**config.mk**
```make
export PLATFORM = ihp-sg13g2
export DESIGN_NAME = tmr_irq_ctrl
export DESIGN_NICKNAME = d
export VERILOG_FILES = /design/src/rtl/tmr_irq_pkg.sv /design/src/rtl/tmr_irq_prio_enc.sv /design/src/rtl/tmr_irq_ctrl.sv
export SDC_FILE = /design/constraint.sdc
export NUM_CORES = 1
export LEC_CHECK = 0
export ABC_AREA = 1
export BUFFER_PORTS_ARGS = -buffer_cell sg13g2_buf_2
export CORE_AREA = 22 22 85 88
export CTS_CLUSTER_SIZE = 7
export DETAILED_ROUTE_END_ITERATION = 12
export DIE_AREA = 0 0 107 110
export PLACE_DENSITY = 0.73
export SLEW_MARGIN = 20
export SYNTH_ARGS = -nofsm -noshare
export SYNTH_HDL_FRONTEND = slang
export SYNTH_SLANG_ARGS = --single-unit
```
**constraint.sdc**
```tcl
create_clock -name clk -period 1 [get_ports clk]
set_clock_uncertainty 0.15 [all_clocks]
set_input_delay 0.1 -clock clk [delete_from_list [all_inputs] [get_ports clk]]
set_output_delay 0.1 -clock clk [all_outputs]
set_load 0.01 [all_outputs]
```
**src/rtl/tmr_irq_pkg.sv**
```systemverilog
// -----------------------------------------------------------------------------
// tmr_irq_pkg
// Shared definitions for the 8-bit timer-pair interrupt controller:
//   - NUM_SRC / VEC_WIDTH sizing constants
//   - named source indices. The index order is also the priority order,
//     with the lowest index served first.
//   - the controller state enum
//   - a helper that turns a vector code into a one-hot source mask
// -----------------------------------------------------------------------------
package tmr_irq_pkg;

  localparam int NUM_SRC   = 6;
  localparam int VEC_WIDTH = 3;

  // Source indices; a lower index means a higher priority.
  localparam logic [VEC_WIDTH-1:0] SRC_CMIA0 = 3'd0;
  localparam logic [VEC_WIDTH-1:0] SRC_CMIB0 = 3'd1;
  localparam logic [VEC_WIDTH-1:0] SRC_OVI0  = 3'd2;
  localparam logic [VEC_WIDTH-1:0] SRC_CMIA1 = 3'd3;
  localparam logic [VEC_WIDTH-1:0] SRC_CMIB1 = 3'd4;
  localparam logic [VEC_WIDTH-1:0] SRC_OVI1  = 3'd5;

  typedef enum logic [1:0] {
    ST_IDLE  = 2'd0,
    ST_REQ   = 2'd1,
    ST_CLEAR = 2'd2
  } state_t;

  // One-hot mask selecting the source addressed by a vector code.
  function automatic logic [NUM_SRC-1:0] vec_onehot(input logic [VEC_WIDTH-1:0] v);
    return NUM_SRC'(1) << v;
  endfunction

endpackage

```
**src/rtl/tmr_irq_prio_enc.sv**
```systemverilog
// -----------------------------------------------------------------------------
// tmr_irq_prio_enc
// Combinational fixed-priority encoder. Bit 0 has the highest priority.
// Ports:
//   mask  : NUM_SRC candidate requests (already qualified by enables)
//   valid : at least one mask bit is set
//   idx   : index of the lowest set bit (0 when valid=0)
// -----------------------------------------------------------------------------
module tmr_irq_prio_enc
  import tmr_irq_pkg::*;
(
  input  logic [NUM_SRC-1:0]   mask,
  output logic                 valid,
  output logic [VEC_WIDTH-1:0] idx
);

  // above[i] is set when some higher-priority (lower index) bit is set.
  logic [NUM_SRC-1:0] above;
  logic [NUM_SRC-1:0] winner;

  assign above[0] = 1'b0;

  generate
    for (genvar gi = 1; gi < NUM_SRC; gi++) begin : g_above
      assign above[gi] = above[gi-1] | mask[gi-1];
    end
    for (genvar gi = 0; gi < NUM_SRC; gi++) begin : g_winner
      assign winner[gi] = mask[gi] & ~above[gi];
    end
  endgenerate

  // winner is one-hot or zero, so OR-ing the indices of its set bits
  // yields the encoded index.
  always_comb begin
    idx = '0;
    for (int i = 0; i < NUM_SRC; i++) begin
      if (winner[i]) begin
        idx = idx | VEC_WIDTH'(i);
      end
    end
  end

  assign valid = |mask;

endmodule

```
**src/rtl/tmr_irq_ctrl.sv**
```systemverilog
// -----------------------------------------------------------------------------
// tmr_irq_ctrl
// Interrupt-request handler for the 8-bit timer pair. The six timer interrupt
// levels are edge-captured into a pending register and arbitrated by fixed
// priority. One request at a time is offered to the CPU over a req/ack
// handshake. An accepted ack produces a one-cycle one-hot flag_clr strobe
// back toward the TCSR of the serviced source.
// Ports:
//   clk, rst          : clock, synchronous active-high reset
//   CMIA0..OVI1       : interrupt levels from the timer control logic
//   irq_en            : per-source enable, used only for arbitration
//   irq_req, irq_vec  : request and source index presented to the CPU
//   irq_ack           : CPU acknowledge, honoured only while irq_req=1
//   flag_clr          : one-cycle one-hot strobe clearing the serviced flag
//   pending           : latched pending sources, for status read
// -----------------------------------------------------------------------------
module tmr_irq_ctrl
  import tmr_irq_pkg::*;
(
  input  logic                 clk,
  input  logic                 rst,
  input  logic                 CMIA0,
  input  logic                 CMIB0,
  input  logic                 OVI0,
  input  logic                 CMIA1,
  input  logic                 CMIB1,
  input  logic                 OVI1,
  input  logic [NUM_SRC-1:0]   irq_en,
  output logic                 irq_req,
  output logic [VEC_WIDTH-1:0] irq_vec,
  input  logic                 irq_ack,
  output logic [NUM_SRC-1:0]   flag_clr,
  output logic [NUM_SRC-1:0]   pending
);

  logic [NUM_SRC-1:0]   src;
  logic [NUM_SRC-1:0]   src_q_reg;
  logic [NUM_SRC-1:0]   rise;
  logic [NUM_SRC-1:0]   clr_mask;
  logic [NUM_SRC-1:0]   pending_reg,  pending_next;
  logic [NUM_SRC-1:0]   flag_clr_reg, flag_clr_next;
  logic [VEC_WIDTH-1:0] irq_vec_reg,  irq_vec_next;
  logic                 irq_req_reg,  irq_req_next;
  state_t               state_reg,    state_next;
  logic                 accept;
  logic                 enc_valid;
  logic [VEC_WIDTH-1:0] enc_idx;

  // Pack the individual lines in source-index order.
  assign src = {OVI1, CMIB1, CMIA1, OVI0, CMIB0, CMIA0};

  // src_q_reg resets to 0, so a line already high when reset is released
  // still shows up as a rising edge on the first active cycle.
  always_ff @(posedge clk) begin
    if (rst) begin
      src_q_reg <= '0;
    end else begin
      src_q_reg <= src;
    end
  end

  assign rise = src & ~src_q_reg;

  // An ack counts only in REQ; anywhere else it is ignored.
  assign accept   = (state_reg == ST_REQ) && irq_ack;
  assign clr_mask = accept ? vec_onehot(irq_vec_reg) : '0;

  // Pending bits latch regardless of irq_en. A new edge in the same cycle
  // as the clear wins, so the bit stays pending.
  generate
    for (genvar gi = 0; gi < NUM_SRC; gi++) begin : g_pending
      assign pending_next[gi] = rise[gi] | (pending_reg[gi] & ~clr_mask[gi]);
    end
  endgenerate

  tmr_irq_prio_enc u_prio_enc (
    .mask  (pending_reg & irq_en),
    .valid (enc_valid),
    .idx   (enc_idx)
  );

  always_comb begin
    state_next   = state_reg;
    irq_vec_next = irq_vec_reg;
    unique case (state_reg)
      ST_IDLE: begin
        if (enc_valid) begin
          irq_vec_next = enc_idx;
          state_next   = ST_REQ;
        end
      end
      // The vector is frozen here. Later arrivals and enable changes do not
      // preempt the request.
      ST_REQ: begin
        if (irq_ack) begin
          state_next = ST_CLEAR;
        end
      end
      // Gives the TCSR one cycle to drop its level before arbitrating again.
      ST_CLEAR: begin
        state_next = ST_IDLE;
      end
      default: begin
        state_next = ST_IDLE;
      end
    endcase
    irq_req_next  = (state_next == ST_REQ);
    flag_clr_next = clr_mask;
  end

  always_ff @(posedge clk) begin
    if (rst) begin
      state_reg    <= ST_IDLE;
      pending_reg  <= '0;
      flag_clr_reg <= '0;
      irq_vec_reg  <= '0;
      irq_req_reg  <= 1'b0;
    end else begin
      state_reg    <= state_next;
      pending_reg  <= pending_next;
      flag_clr_reg <= flag_clr_next;
      irq_vec_reg  <= irq_vec_next;
      irq_req_reg  <= irq_req_next;
    end
  end

  assign irq_req  = irq_req_reg;
  assign irq_vec  = irq_vec_reg;
  assign flag_clr = flag_clr_reg;
  assign pending  = pending_reg;

endmodule

```
**ihp-sg13g2_excerpts/config.mk**
```make
# From ihp-sg13g2/config.mk (excerpt)
# A value set with ?= is a default, which the design's own settings replace.
export DONT_USE_CELLS += \
sg13g2_lgcp_1 \
sg13g2_sighold \
sg13g2_slgcp_1 \
sg13g2_dfrbp_2
export IO_PLACER_V ?= Metal2
export IO_PLACER_H ?= Metal3
export CORE_MARGIN ?= 17.5
export PLACE_DENSITY ?= 0.65
export MIN_ROUTING_LAYER    ?= Metal2
export MAX_ROUTING_LAYER    ?= Metal5
```
**ihp-sg13g2_excerpts/tech.lef**
```lef
# From ihp-sg13g2/lef/sg13g2_tech.lef (excerpt)
LAYER Metal2
  TYPE ROUTING ;
  DIRECTION VERTICAL ;
  PITCH 0.48 ;
  WIDTH 0.20 ;
END Metal2
LAYER Metal3
  TYPE ROUTING ;
  DIRECTION HORIZONTAL ;
  PITCH 0.42 ;
  WIDTH 0.20 ;
END Metal3
LAYER Metal4
  TYPE ROUTING ;
  DIRECTION VERTICAL ;
  PITCH 0.48 ;
  WIDTH 0.20 ;
END Metal4
LAYER Metal5
  TYPE ROUTING ;
  DIRECTION HORIZONTAL ;
  PITCH 0.42 ;
  WIDTH 0.20 ;
END Metal5
# From ihp-sg13g2/lef/sg13g2_stdcell.lef (excerpt)
SITE CoreSite
  CLASS CORE ;
  SIZE 0.48 BY 3.78 ;
END CoreSite
```
**ihp-sg13g2_excerpts/setRC.tcl**
```tcl
# From ihp-sg13g2/setRC.tcl (excerpt)
# kohm/um and pF/um, for estimates until the routed wires are extracted.
set_layer_rc -layer Metal2 -resistance 2.53519E-03 -capacitance 1.69121E-04
set_layer_rc -layer Metal3 -resistance 1.54329E-03 -capacitance 1.82832E-04
set_layer_rc -layer Metal4 -resistance 6.31424E-04 -capacitance 1.66454E-04
set_layer_rc -layer Metal5 -resistance 6.84051E-04 -capacitance 8.57431E-05
set_wire_rc -signal -resistance 2.07259E-03 -capacitance 1.73072E-04
set_wire_rc -clock -resistance 2.48603E-03 -capacitance 1.44812E-04
```
**ihp-sg13g2_excerpts/cells.lib**
```liberty
/* Parts of the Liberty data used for synthesis and timing (excerpt, values as in the source).
   Cells: for some kinds of gate, the type with the most total area after synthesis of run 1. Some
   cells of the worst setup path after synthesis of run 1 are included. Some of that path's arcs
   have their delay table, with only the index points near the path's slews and loads. Other cells,
   attributes and tables are omitted. */
/* ihp-sg13g2/lib/sg13g2_stdcell_typ_1p20V_25C.lib */
library (sg13g2_stdcell_typ_1p20V_25C) {
  delay_model : table_lookup;
  capacitive_load_unit (1,pf);
  leakage_power_unit : "1pW";
  time_unit : "1ns";
  voltage_unit : "1V";
  nom_temperature : 25;
  nom_voltage : 1.2;
  operating_conditions (sg13g2_stdcell_typ_1p20V_25C) {
    process : 1;
    temperature : 25;
    voltage : 1.2;
  }
  lu_table_template (TIMING_DELAY_7x7ds1) {
    variable_1 : input_net_transition;
    variable_2 : total_output_net_capacitance;
  }
  cell (sg13g2_a21oi_1) {
    area : 9.072;
    cell_leakage_power : 114.477;
    pin (Y) {
      direction : "output";
      function : "!((A1*A2)+B1)";
    }
    pin (A1) {
      direction : "input";
      capacitance : 0.00301392;
      rise_capacitance : 0.00298592;
      fall_capacitance : 0.00304192;
    }
    pin (A2) {
      direction : "input";
      capacitance : 0.00304949;
      rise_capacitance : 0.00309582;
      fall_capacitance : 0.00300316;
    }
    pin (B1) {
      direction : "input";
      capacitance : 0.00287829;
      rise_capacitance : 0.0029488;
      fall_capacitance : 0.00280779;
    }
  }
  cell (sg13g2_dfrbpq_1) {
    area : 48.9888;
    cell_leakage_power : 510.516;
    pin (Q) {
      direction : "output";
      function : "IQ";
      timing () {
        related_pin : "CLK";
        timing_sense : non_unate;
        timing_type : rising_edge;
        cell_rise (TIMING_DELAY_7x7ds1) {
          index_1 ("0.0186, 0.0966");
          index_2 ("0.0234, 0.039");
          values ( \
            "0.221556, 0.264872", \
            "0.259702, 0.303134" \
          );
        }
      }
    }
    pin (CLK) {
      direction : "input";
      capacitance : 0.00276968;
      rise_capacitance : 0.00296935;
      fall_capacitance : 0.00253673;
    }
    pin (D) {
      direction : "input";
      capacitance : 0.00141962;
      rise_capacitance : 0.00140953;
      fall_capacitance : 0.00142972;
    }
    pin (RESET_B) {
      direction : "input";
      capacitance : 0.00508666;
      rise_capacitance : 0.00509659;
      fall_capacitance : 0.00507838;
    }
    ff (IQ,IQN) {
      clear : "RESET_B'";
      clocked_on : "CLK";
      next_state : "D";
    }
  }
  cell (sg13g2_inv_1) {
    area : 5.4432;
    cell_leakage_power : 63.0032;
    pin (Y) {
      direction : "output";
      function : "!(A)";
    }
    pin (A) {
      direction : "input";
      capacitance : 0.00286745;
      rise_capacitance : 0.0029192;
      fall_capacitance : 0.00281571;
    }
  }
  cell (sg13g2_inv_4) {
    area : 10.8864;
    pin (Y) {
      direction : "output";
      function : "!(A)";
      timing () {
        related_pin : "A";
        timing_sense : negative_unate;
        timing_type : combinational;
        cell_fall (TIMING_DELAY_7x7ds1) {
          index_1 ("0.0966, 0.174, 0.3294");
          index_2 ("0.001, 0.0936");
          values ( \
            "0.0319803, 0.117677", \
            "0.0399339, 0.151627", \
            "0.0498548, 0.202455" \
          );
        }
      }
    }
    pin (A) {
      direction : "input";
      capacitance : 0.0112211;
      rise_capacitance : 0.0114223;
      fall_capacitance : 0.0110198;
    }
  }
  cell (sg13g2_nand2_1) {
    area : 7.2576;
    cell_leakage_power : 81.2456;
    pin (Y) {
      direction : "output";
      function : "!(A*B)";
      timing () {
        related_pin : "A";
        timing_sense : negative_unate;
        timing_type : combinational;
        cell_fall (TIMING_DELAY_7x7ds1) {
          index_1 ("0.0186, 0.0966");
          index_2 ("0.001, 0.0234");
          values ( \
            "0.0301493, 0.124142", \
            "0.0529312, 0.165599" \
          );
        }
      }
    }
    pin (A) {
      direction : "input";
      capacitance : 0.00288593;
      rise_capacitance : 0.00292764;
      fall_capacitance : 0.00284422;
    }
    pin (B) {
      direction : "input";
      capacitance : 0.00297812;
      rise_capacitance : 0.00309603;
      fall_capacitance : 0.0028602;
    }
  }
  cell (sg13g2_nor2_1) {
    area : 7.2576;
    cell_leakage_power : 82.9235;
    pin (Y) {
      direction : "output";
      function : "!(A+B)";
    }
    pin (A) {
      direction : "input";
      capacitance : 0.00304068;
      rise_capacitance : 0.00301218;
      fall_capacitance : 0.00306918;
    }
    pin (B) {
      direction : "input";
      capacitance : 0.00291906;
      rise_capacitance : 0.00299277;
      fall_capacitance : 0.00284534;
    }
  }
  cell (sg13g2_nor3_2) {
    area : 16.3296;
    pin (Y) {
      direction : "output";
      function : "!(A+B+C)";
      timing () {
        related_pin : "B";
        timing_sense : negative_unate;
        timing_type : combinational;
        cell_rise (TIMING_DELAY_7x7ds1) {
          index_1 ("0.0186, 0.0966");
          index_2 ("0.001, 0.0468, 0.078");
          values ( \
            "0.0646975, 0.269395, 0.406645", \
            "0.0892436, 0.298488, 0.43628" \
          );
        }
      }
    }
    pin (A) {
      direction : "input";
      capacitance : 0.00575969;
      rise_capacitance : 0.00569391;
      fall_capacitance : 0.00582547;
    }
    pin (B) {
      direction : "input";
      capacitance : 0.0057518;
      rise_capacitance : 0.00575015;
      fall_capacitance : 0.00575344;
    }
    pin (C) {
      direction : "input";
      capacitance : 0.00557185;
      rise_capacitance : 0.00574315;
      fall_capacitance : 0.00540054;
    }
  }
}
```
* Cells and area after synthesis of run 1, for the excerpt's cell types
Instances and area:
- dfrbpq_1 | count 23, area of all instances 1126.7 µm²
- nand2_1 | count 24, area of all instances 174.2 µm²
- nor2_1 | count 9, area of all instances 65.3 µm²
- a21oi_1 | count 5, area of all instances 45.4 µm²
- inv_1 | count 7, area of all instances 38.1 µm²
- nor3_2 | count 1, area of all instances 16.3 µm²
- inv_4 | count 1, area of all instances 10.9 µm²
- other types (12) | count 34, area of all instances 321.1 µm²
- total | count 104, area of all instances 1798.1 µm²

* Slew, load and delay along the worst setup path after synthesis of run 1
No wires, ideal clock.
Start of the path: kind register -> register, clock arrival at the launching flip-flop 0.0000 ns
Arcs:
- dfrbpq_1 | arc CLK->Q, edges rise->rise, slew at the input 0.0000 ns, output load 0.0275 pF, arc delay 0.2239 ns
- inv_4 | arc A->Y, edges rise->fall, slew at the input 0.1196 ns, output load 0.0058 pF, arc delay 0.0392 ns
- nor3_2 | arc B->Y, edges fall->rise, slew at the input 0.0267 ns, output load 0.0204 pF, arc delay 0.1540 ns
- nand4_1 | arc A->Y, edges rise->fall, slew at the input 0.1618 ns, output load 0.0057 pF, arc delay 0.1404 ns
- nand3_1 | arc A->Y, edges fall->rise, slew at the input 0.1196 ns, output load 0.0029 pF, arc delay 0.0605 ns
- nand2_1 | arc A->Y, edges rise->fall, slew at the input 0.0463 ns, output load 0.0014 pF, arc delay 0.0402 ns
At the end point: data arrival time 0.6581 ns, required time 0.7298 ns, path slack 0.0718 ns

==> results.py, run 1 <==
metrics = {
    "outcome": {
        "outcome": "complete, but fails checks",
        "violations_in_the_final_reports": "negative setup slack",
    },
    "critical_path": {
        "r2r_slack_ns": -0.005,
        "crit_path_max_fanout": 7,
        "cp_data_arrival_time_ns": 0.95,
        "timing.critical_path.from": "state_reg[0]",
        "critPathKind": "flop to flop",
        "endpoint": "pending[2]",
        "reg_to_reg_endpoint": "pending[2]",
        "critical_path.reg2reg.startpoint": "state_reg[0]",
        "critPathCaptureType": "flop",
        "rr_worst_depth": 5,
        "start_kind": "flop",
        "worstPathRequired_ns": 0.94,
    },
    "grt": {
        "first_pass_grt_wire_length_mm": 5.45,
        "grt_overflow_total": 0,
        "grtUsageTotal_pct": 4.46,
        "antenna_found_initial": 0,
        "vias_in_the_first_global_route": 856,
        "grt_max_degree": 8,
    },
    "die": {
        "tap_cells": 0,
        "placeableCoreArea_um2": 4040,
        "design.portCount": 31,
        "dieHeight_um": 110,
        "initial_core_util_pct": 44.5,
        "die_x_um": 107,
        "fp-row-count": 17,
        "die_area_um2": 11800,
    },
    "finish": {
        "areaGrowthSynthToFinish_pct": 37.4,
        "utilization_pct": 61.2,
        "fillCellCount": 232,
        "antenna-diode-count": 0,
        "nNetsFinal": 192,
        "fraction_of_final_layout_cells_with_drive_strength_greater_than_1_pct": 26.1,
    },
    "power_and_ir_drop": {
        "seq_power_share_pct": 72.2,
        "comb_power_share_pct": 12.4,
        "internal_power_mw": 1.52,
        "netSwitchingPower_mw": 0.333,
        "power.leakage_nw": 108,
        "power.ir.vdd_worst_uv": 4420,
        "netSwitchingFraction_pct": 18.0,
        "power.density_nw_per_um2": 748,
        "share_clk_of_total_power_pct": 15.4,
    },
    "clock_network": {
        "worstSkewPairLatency_ns": 0.20,
        "cts_tree": "done",
        "cts.sink_count": 23,
        "ctsRootBufferMaster": "buf_2",
        "htree_levels": 2,
        "clock_path_buffers": 2,
        "clk_pin_slew_ns": 0.07,
        "cts_inserted_buffers": 5,
    },
    "timing": {
        "fanout_violations": 0,
        "fin_crit_ns": 1.01,
        "postLayoutSetupSlackWorst_ns": -0.00500,
        "max_clock_freq_mhz": 995,
        "hold_viol_final": 0,
        "rsz0062_at_grt": "yes",
        "whs_ns": 0.0164,
        "timing.slew.headroom_pct": 92.2,
        "period_share_pct": 101,
        "timing.final.setup_violations": 1,
        "timing_worst_slew_pin_value_ns": 0.194,
        "timing_max_transition_violations_final": 0,
    },
    "yosys": {
        "sequential_to_total_area_share_from_yosys_stat_pct": 62.7,
        "post_synthesis_instance_area_um2": 1800,
        "synthesis.instances": 104,
        "synth_commonest_cells": "24 x nand2_1, 23 x dfrbpq_1, 9 x nor2_1, 7 x inv_1",
        "synth_most_common_cell": "nand2_1",
        "yosys.area.top_type_share_pct": 62.7,
        "synth_cell_types": 19,
        "synth_top_flop_cell": "dfrbpq_1",
        "synth_top_area_cell": "dfrbpq_1",
        "yosys_register_bits": 23,
        "ys_top_cells_by_area": "dfrbpq_1 63%, nand2_1 9.7%, nand4_1 3.6%",
        "postSynthAreaPerCell_um2": 17.3,
        "ys.warnings.count": 1,
    },
    "route": {
        "vias": 828,
        "first_iter_violations": 58,
        "detail_route.first_pass.iterations": 4,
        "finalWirelength_mm": 3.55,
        "drc": 0,
        "count_of_antenna_violating_nets_left_after_detailed_routing": 0,
        "avgViaCountPerCell": 4.70,
        "wl_per_cell_um": 20.2,
    },
    "placement": {
        "place.gp.congestion": 0.500,
        "io_buffers": 30,
        "dp_hpwl_mm": 2.86,
    },
    "flow_run": {
        "drv.max_cap_violation_count": 0,
    },
    "worst_hold_path": {
        "class_of_the_worst_hold_path": "input pin to flop",
        "timing.hold.worst_path_depth": 5,
    },
}
-- cells by family (layout without fill, tap and decap cells) --
kind of cell           after synthesis  count (layout)  synth area share (%)
buffers and inverters               11              61                  3.94
other                                1              23                 0.404
AO/OA/AOI/OAI                        7               7                  3.53
flip-flops                          23              23                  62.7
AND/OR/NAND/NOR                     62              62                  29.5
-- power groups by stage --
stage,logic [mW],registers [mW],clock network (mW)
after floorplan,0.105,1.36,0
after CTS,0.223,1.33,0.299
after global routing,0.254,1.34,0.329
after detailed placement,0.202,1.35,0
final,0.229,1.33,0.285
after global placement,0.195,1.35,0
-- critical path, cell delays in order, from the launching register on --
cell	delay, ns
dfrbpq_2	0.21
inv_4	0.03
nor3_2	0.16
nand4_1	0.22
nand3_1	0.08
nand2_1	0.05
-- through the flow --
| stage | total power, mW | setup WS, ns | TNS, ns | instance area, µm² | cells |
|---|---|---|---|---|---|
| 2_1_floorplan | 1.46 | 0.0718 | 0 | 1960 | 126 |
| 3_3_place_gp | 1.55 | 0.0176 | 0 | 2260 | 160 |
| 3_5_place_dp | 1.56 | -0.0195 | -0.0285 | 2260 | 160 |
| 4_1_cts | 1.85 | -0.00436 | -0.00436 | 2450 | 174 |
| 5_1_grt | 1.92 | -0.0635 | -0.450 | 2470 | 176 |
| 6_report | 1.85 | -0.00500 | -0.00500 | 2470 | 176 |
-- layer usage --
layer   vias to the layer above  wire length [µm]  global-route usage (%)
Metal2                      344              1950                    11.2
Metal1                      474                 -                       -
Metal3                       10              1560                    7.10
Metal5                        -                 0                       0
Metal4                        0                44                       0
-- layout make-up --
class / instances / area, µm² / area share, %
multi-input cells: 69 / 604 / 24.4
tie cells: 23 / 167 / 6.75
clock buffers: 5 / 45.4 / 1.84
inverters: 9 / 56.2 / 2.28
clock inverters: 1 / 5.44 / 0.220
flip-flops and latches: 23 / 1130 / 45.8
repair buffers: 46 / 461 / 18.6
-- what timing repair did --
item / 4_1_cts / 5_1_grt
pin swaps: 2 / 3
hold buffers: 8 / 0
setup buffers: 0 / 2
resized for setup: 4 / 2
setup endpoints to repair: 7 / 13
hold endpoints to repair: 13 / 0
-- cells in the final DEF (no fill, tap or decap), types with 3 or more instances in the layout --
cell	Yosys	routed
buf_2	0	35
tiehi	1	23
nand2_1	24	22
dfrbpq_1	23	20
inv_1	7	8
nor2_1	9	8
dlygate4sd3_1	0	8
buf_1	2	8
nand2b_1	6	6
nand4_1	6	6
nand3_1	6	6
nor2b_1	6	6
a21oi_1	5	5
nand2_2	1	3
dfrbpq_2	0	3
-- worst min path at each step --
stage,from,endpoint
final,irq_ack,state_reg[1]
after global routing,irq_ack,state_reg[1]
after CTS,irq_ack,state_reg[1]
after detailed placement,CMIA1,src_q_reg[3]
after global placement,CMIA1,src_q_reg[3]
after floorplan,CMIA1,src_q_reg[3]
Power figures use the tool's default switching activity.
==> run 2, diff against run 1 <==
CELL_PAD_IN_SITES_DETAIL_PLACEMENT = 0   (was default)
CELL_PAD_IN_SITES_GLOBAL_PLACEMENT = 2   (was default)
CORE_AREA = default   (was 22 22 85 88)
CORE_MARGIN = 22   (was default)
CORE_UTILIZATION = 33   (was default)
DIE_AREA = default   (was 0 0 107 110)
PLACE_DENSITY = default   (was 0.73)
PLACE_DENSITY_LB_ADDON = 0.1   (was default)
==> run 2 against run 1 <==
The flow still finishes with violations (negative setup slack). Cell area up 5.5%. Critical path depth up 2. Register-to-register slack worse by 0.02 ns. Via count up 5.3%. Critical endpoint is now pending[0].
==> results.py, run 2 (synthesis results as in run 1) <==
metrics = {
    "route": {
        "detail_route.first_pass.iterations": 3,
        "metal4_wirelength_um": 13,
        "first_iter_violations": 30,
        "vias": 872,
        "finalWirelength_mm": 3.59,
        "drc": 0,
        "wl_per_cell_um": 19.1,
        "wl_metal2_mm": 1.94,
        "count_of_antenna_violating_nets_left_after_detailed_routing": 0,
        "metal3WireLength_mm": 1.64,
        "avgViaCountPerCell": 4.64,
    },
    "timing": {
        "postLayoutSetupSlackWorst_ns": -0.0231,
        "timing.slew.headroom_pct": 93.3,
        "hold_viol_final": 0,
        "max_clock_freq_mhz": 977,
        "fanout_violations": 0,
        "timing.final.setup_violations": 2,
        "period_share_pct": 102,
        "fin_tns_setup_ns": -0.0258,
        "rsz0062_at_grt": "yes",
        "fin_crit_ns": 1.02,
        "timing_worst_slew_pin_value_ns": 0.168,
        "timing_max_transition_violations_final": 0,
    },
    "power_and_ir_drop": {
        "power.ir.vdd_worst_uv": 6240,
        "comb_power_share_pct": 12.8,
        "seq_power_share_pct": 68.0,
        "design_power_total_mw": 1.96,
        "internal_power_mw": 1.62,
        "power.leakage_nw": 175,
        "netSwitchingFraction_pct": 17.6,
        "netSwitchingPower_mw": 0.346,
        "share_clk_of_total_power_pct": 19.3,
        "power.density_nw_per_um2": 753,
    },
    "clock_network": {
        "clk_pin_slew_ns": 0.04,
        "worstSkewPairLatency_ns": 0.19,
        "cts_inserted_buffers": 5,
        "cts.sink_count": 23,
        "cts_tree": "done",
        "htree_levels": 2,
        "ctsRootBufferMaster": "buf_4",
        "clock_path_buffers": 2,
    },
    "worst_hold_path": {
        "min_to": "flag_clr[5]",
        "timing.hold.worst_path_depth": 5,
        "class_of_the_worst_hold_path": "input pin to flop",
        "hold_start": "irq_ack",
    },
    "finish": {
        "fillCellCount": 335,
        "areaGrowthSynthToFinish_pct": 45.0,
        "instances_no_fill": 188,
        "area_used_by_multi_input_combinational_logic_um2": 622,
        "area.sequential_um2": 1130,
        "fraction_of_final_layout_cells_with_drive_strength_greater_than_1_pct": 27.1,
        "most-common-layout-cells": "33 x buf_2, 23 x tiehi, 21 x nand2_1, 21 x dfrbpq_1, 17 x buf_1",
        "utilization_pct": 49.4,
        "antenna-diode-count": 0,
        "layout_commonest_cell": "buf_2",
        "nNetsFinal": 204,
    },
    "critical_path": {
        "timing.critical_path.from": "state_reg[0]",
        "cp_data_arrival_time_ns": 0.95,
        "timing.critical_path.cells": "inv_4, nor3_2, buf_1, nand4_1, buf_2, nand3_1, nand2_1",
        "critical_path.reg2reg.startpoint": "state_reg[0]",
        "critical-path-slowest-cell": "dfrbpq_2",
        "critPathKind": "flop to flop",
        "r2r_slack_ns": -0.02,
        "rr_worst_depth": 7,
        "reg_to_reg_endpoint": "pending[0]",
        "largest_stage_delay_on_the_critical_path_ns": 0.20,
        "start_kind": "flop",
        "cp.depth": 7,
        "critPathTopFamily": "simple AND/OR/NAND/NOR gates",
        "worstPathRequired_ns": 0.93,
        "critPathCaptureType": "flop",
        "timing.critical_path.buf_inv": 3,
        "crit_path_max_fanout": 5,
    },
    "grt": {
        "first_pass_grt_wire_length_mm": 5.44,
        "grtUsageTotal_pct": 3.77,
        "vias_in_the_first_global_route": 875,
        "grt_overflow_total": 0,
        "grt_max_degree": 8,
        "antenna_found_initial": 0,
    },
    "outcome": {
        "violations_in_the_final_reports": "negative setup slack",
        "outcome": "complete, but fails checks",
    },
    "die": {
        "placeableCoreArea_um2": 5270,
        "dieHeight_um": 118,
        "tap_cells": 0,
        "design.portCount": 31,
        "die_area_um2": 13900,
        "fp-row-count": 19,
        "die_x_um": 118,
        "initial_core_util_pct": 34.1,
    },
    "placement": {
        "preCtsSetupSlack_ns": -0.0510,
        "place.gp.congestion": 0.497,
        "place.detailed.instances": 167,
        "io_buffers": 30,
        "dp_hpwl_mm": 2.89,
    },
    "flow_run": {
        "drv.max_cap_violation_count": 0,
    },
}
-- run 2: cell types whose count changed in the layout (fill, tap and decap cells not counted), sizes merged --
| cell | change |
|---|---|
| buf | +12 |
-- run 2: routing by layer --
layer	vias up	share of wire, %	track usage [%]
Metal1	504	-	-
Metal2	364	54	9.00
Metal3	4	46	6.38
Metal4	0	0.36	0
Metal5	-	0	0
-- run 2: timing repair --
item	in CTS	in global routing
hold buffers	8	0
setup endpoints to repair	4	14
gates resized for setup	2	6
setup buffers	3	4
pin swaps	1	4
endpoints found under the hold margin	13	0
-- run 2: power by group through the flow --
stage	combinational (mW)	sequential (mW)	clock, mW
floorplan	0.105	1.36	0
global placement	0.216	1.35	0
detailed placement	0.218	1.35	0
CTS	0.241	1.33	0.398
global route	0.281	1.34	0.427
finish	0.251	1.33	0.379
-- run 2: how the worst max path moves through the flow --
stage                 endpoint  slack (ns)
detailed placement  pending[2]       -0.05
global placement    pending[2]       -0.02
global route        pending[0]       -0.07
CTS                 pending[2]      -0.007
floorplan           pending[0]        0.07
finish              pending[0]       -0.02
-- run 2: metrics by stage --
| stage | hold WS [ns] | cell area, µm² |
|---|---|---|
| after floorplan | 0.0401 | 1960 |
| after global placement | 0.114 | 2310 |
| after detailed placement | 0.116 | 2310 |
| after CTS | 0.0355 | 2550 |
| after global routing | 0.0412 | 2610 |
| final | 0.0341 | 2610 |
-- run 2: layout make-up --
cell class / instances / area share (%)
clock buffers: 5 / 2.78
clock inverters: 1 / 0.209
inverters: 9 / 2.16
multi-input cells: 69 / 23.9
flip-flops and latches: 23 / 43.4
tie cells: 23 / 6.40
repair buffers: 58 / 21.2
-- run 2: worst min-delay path, cell delays in order --
cell,delay (ns)
buf_2,0.06
inv_2,0.03
nor3_2,0.05
nand4_1,0.06
nor2_1,0.04
==> run 3, diff against run 2 <==
ABC_AREA = default   (was 1)
CORE_MARGIN = 20   (was 22)
==> run 3 against run 2 <==
The run now ends clean. Highest routed layer unchanged. Combinational power fell by 6%. Die area fell by 7.9%. Largest cell class unchanged. Power fell by 0.73%. Critical endpoint is now state_reg[1]. Sequential share of layout area rose by 1.6 points. First-iteration DRC count rose by 47%. Core utilization rose by 1.7 points. Critical path depth fell by 4. Worst hold slack got worse by 0.0064 ns.
==> results.py, run 3 <==
metrics = {
    "timing": {
        "postLayoutSetupSlackWorst_ns": 0.0305,
        "rsz0062_at_grt": "yes",
        "timing_max_transition_violations_final": 0,
        "period_share_pct": 97.0,
        "timing.final.setup_violations": 0,
        "fin_crit_ns": 0.970,
        "timing.slew.headroom_pct": 92.0,
        "hold_viol_final": 0,
        "whs_ns": 0.0277,
        "max_clock_freq_mhz": 1030,
        "timing_worst_slew_pin_value_ns": 0.200,
        "fanout_violations": 0,
    },
    "finish": {
        "most-common-layout-cells": "33 x buf_2, 23 x tiehi, 20 x dfrbpq_1, 11 x buf_1",
        "layout.cell_area.non_filler_um2": 2520,
        "utilization_pct": 51.1,
        "antenna-diode-count": 0,
        "areaGrowthSynthToFinish_pct": 43.0,
        "fraction_of_final_layout_cells_with_drive_strength_greater_than_1_pct": 28.4,
        "layout_commonest_cell": "buf_2",
        "nNetsFinal": 185,
    },
    "yosys": {
        "synth_cell_types": 22,
        "synthXorXnorAreaFrac_pct": 0,
        "synthesis.instances": 91,
        "ys_top_cells_by_area": "dfrbpq_1 64%, a21oi_1 5.1%, nand2b_1 4.1%",
        "synth.mux.area_fraction_pct": 0,
        "synth-compound-area-share_pct": 12.0,
        "synth_commonest_cells": "23 x dfrbpq_1, 10 x a21oi_1, 8 x nand2b_1, 8 x nor3_1",
        "synth_top_area_cell": "dfrbpq_1",
        "ys.warnings.count": 1,
        "post_synthesis_instance_area_um2": 1760,
        "yosys_register_bits": 23,
        "combinational_family_with_the_most_area_after_synthesis": "simple AND/OR/NAND/NOR gates",
        "yosys.area.top_type_share_pct": 64.0,
        "postSynthAreaPerCell_um2": 19.4,
        "synth_most_common_cell": "dfrbpq_1",
        "synth-simple-area-share_pct": 21.2,
        "sequential_to_total_area_share_from_yosys_stat_pct": 64.0,
        "synth_top_flop_cell": "dfrbpq_1",
    },
    "placement": {
        "io_buffers": 30,
        "place.gp.congestion": 0.497,
        "dp_hpwl_mm": 2.87,
        "placed_cell_area_um2": 2220,
        "preCtsSetupSlack_ns": 0.0142,
    },
    "critical_path": {
        "timing.critical_path.from": "state_reg[0]",
        "start_kind": "flop",
        "rr_worst_depth": 3,
        "critical_path.reg2reg.startpoint": "state_reg[0]",
        "worstPathRequired_ns": 0.93,
        "critPathCaptureType": "flop",
        "r2r_slack_ns": 0.03,
        "endpoint": "state_reg[1]",
        "timing.critical_path.cells": "nand2_2, dlygate4sd3_1, nor2_2",
        "largest_stage_delay_on_the_critical_path_ns": 0.40,
        "cp_data_arrival_time_ns": 0.90,
        "critical-path-slowest-cell": "dlygate4sd3_1",
        "timing.critical_path.buf_inv": 1,
        "critPathTopFamily": "buffers and inverters",
        "cp.depth": 3,
        "reg_to_reg_endpoint": "state_reg[1]",
        "crit_path_max_fanout": 4,
        "critPathKind": "flop to flop",
    },
    "die": {
        "tap_cells": 0,
        "placeableCoreArea_um2": 4930,
        "dieHeight_um": 113,
        "die_area_um2": 12800,
        "fp-row-count": 18,
        "initial_core_util_pct": 35.7,
        "die_x_um": 113,
        "design.portCount": 31,
    },
    "grt": {
        "first_pass_grt_wire_length_mm": 5.67,
        "use_metal4_pct": 0,
        "grtUsagemetal3_pct": 6.24,
        "grt_max_degree": 9,
        "antenna_found_initial": 0,
        "vias_in_the_first_global_route": 857,
        "grt_overflow_total": 0,
        "grt.metal2_usage_pct": 12.0,
        "gr-max-usage-layer": "Metal2",
        "grtUsageTotal_pct": 4.38,
    },
    "route": {
        "detail_route.first_pass.iterations": 4,
        "drc": 0,
        "count_of_antenna_violating_nets_left_after_detailed_routing": 0,
        "avgViaCountPerCell": 4.76,
        "wl_per_cell_um": 22.3,
        "finalWirelength_mm": 3.77,
        "first_iter_violations": 44,
        "vias": 805,
    },
    "outcome": {
        "outcome": "finished clean",
    },
    "power_and_ir_drop": {
        "internal_power_mw": 1.61,
        "netSwitchingPower_mw": 0.339,
        "seq_power_share_pct": 68.2,
        "netSwitchingFraction_pct": 17.4,
        "design_power_total_mw": 1.95,
        "power.ir.vdd_worst_uv": 3960,
        "power.density_nw_per_um2": 774,
        "power.leakage_nw": 160,
        "comb_power_share_pct": 12.1,
        "share_clk_of_total_power_pct": 19.7,
    },
    "clock_network": {
        "cts.sink_count": 23,
        "htree_levels": 2,
        "clock_path_buffers": 2,
        "ctsRootBufferMaster": "buf_4",
        "cts_tree": "done",
        "worstSkewPairLatency_ns": 0.19,
        "cts_inserted_buffers": 5,
        "clk_pin_slew_ns": 0.05,
    },
    "worst_hold_path": {
        "class_of_the_worst_hold_path": "input pin to flop",
    },
    "flow_run": {
        "drv.max_cap_violation_count": 0,
    },
}
## run 3: changes by cell type after synthesis, sizes merged, moves of 3 or more
cell   previous run  this run
nand4             6         2
a22oi             0         4
inv               9         1
a21oi             5        10
nor3              1         8
nand3             6         1
nand2            25         4
o21ai             2         7
nor2             10         4
or2               0         3
## run 3: worst reg2reg max path, delay by kind of cell, from the launching register on
kind,cells,stage delay [ns]
buffers and inverters,1,0.40
flip-flops,1,0.20
AND/OR/NAND/NOR,2,0.11
## run 3: per-layer routing
| metal | vias up | routed length (µm) | part of all wire [%] |
|---|---|---|---|
| Metal1 | 469 | - | - |
| Metal2 | 330 | 2190 | 58 |
| Metal3 | 6 | 1540 | 41 |
| Metal4 | 0 | 39 | 1.0 |
| Metal5 | - | 0 | 0 |
## run 3: cells by family (layout without fill, tap and decap cells)
logic type / count (synthesis) / in the layout
other: 1 / 23
buffers and inverters: 4 / 60
AOI/OAI and AO/OA: 22 / 22
and+or+nand+nor: 41 / 41
DFF: 23 / 23
## run 3: worst min-delay path by stage
stage	startpoint	endpoint	slack (ns)	cells after the start
2_1_floorplan	rst	irq_vec[2]	0.009	1
3_3_place_gp	CMIA1	src_q_reg[3]	0.11	2
3_5_place_dp	CMIB1	src_q_reg[4]	0.11	2
4_1_cts	irq_en[0]	irq_vec[0]	0.02	4
5_1_grt	irq_en[0]	irq_vec[0]	0.04	4
6_report	irq_en[0]	irq_vec[0]	0.03	4
## run 3: final cells by class
class                      instances  area [µm²]
tie                               23         167
clock buffer                       5        72.6
clock inverter                     1        5.44
sequential                        23        1130
inverter                           1        5.44
multi-input combinational         63         611
timing repair buffer              53         526
fill                             311        2410
## run 3: repair_timing
item                                   4_1_cts  5_1_grt
setup buffers                                0        6
endpoints found under the hold margin       17        0
pin swaps                                    0        9
resized for setup                            1        7
setup endpoints to repair                    1       11
hold buffers                                 9        0
## run 3: power groups by stage
stage / Clock, mW / Sequential, mW / Combinational, mW
2_1_floorplan: 0 / 1.35 / 0.101
3_3_place_gp: 0 / 1.34 / 0.199
3_5_place_dp: 0 / 1.34 / 0.199
4_1_cts: 0.405 / 1.33 / 0.223
5_1_grt: 0.445 / 1.33 / 0.266
6_report: 0.384 / 1.33 / 0.237
## run 3: metrics by stage
step	cells	TNS, ns
after floorplan	113	0
after global placement	148	0
after detailed placement	148	0
after CTS	163	0
after global routing	169	-0.0593
final	169	0
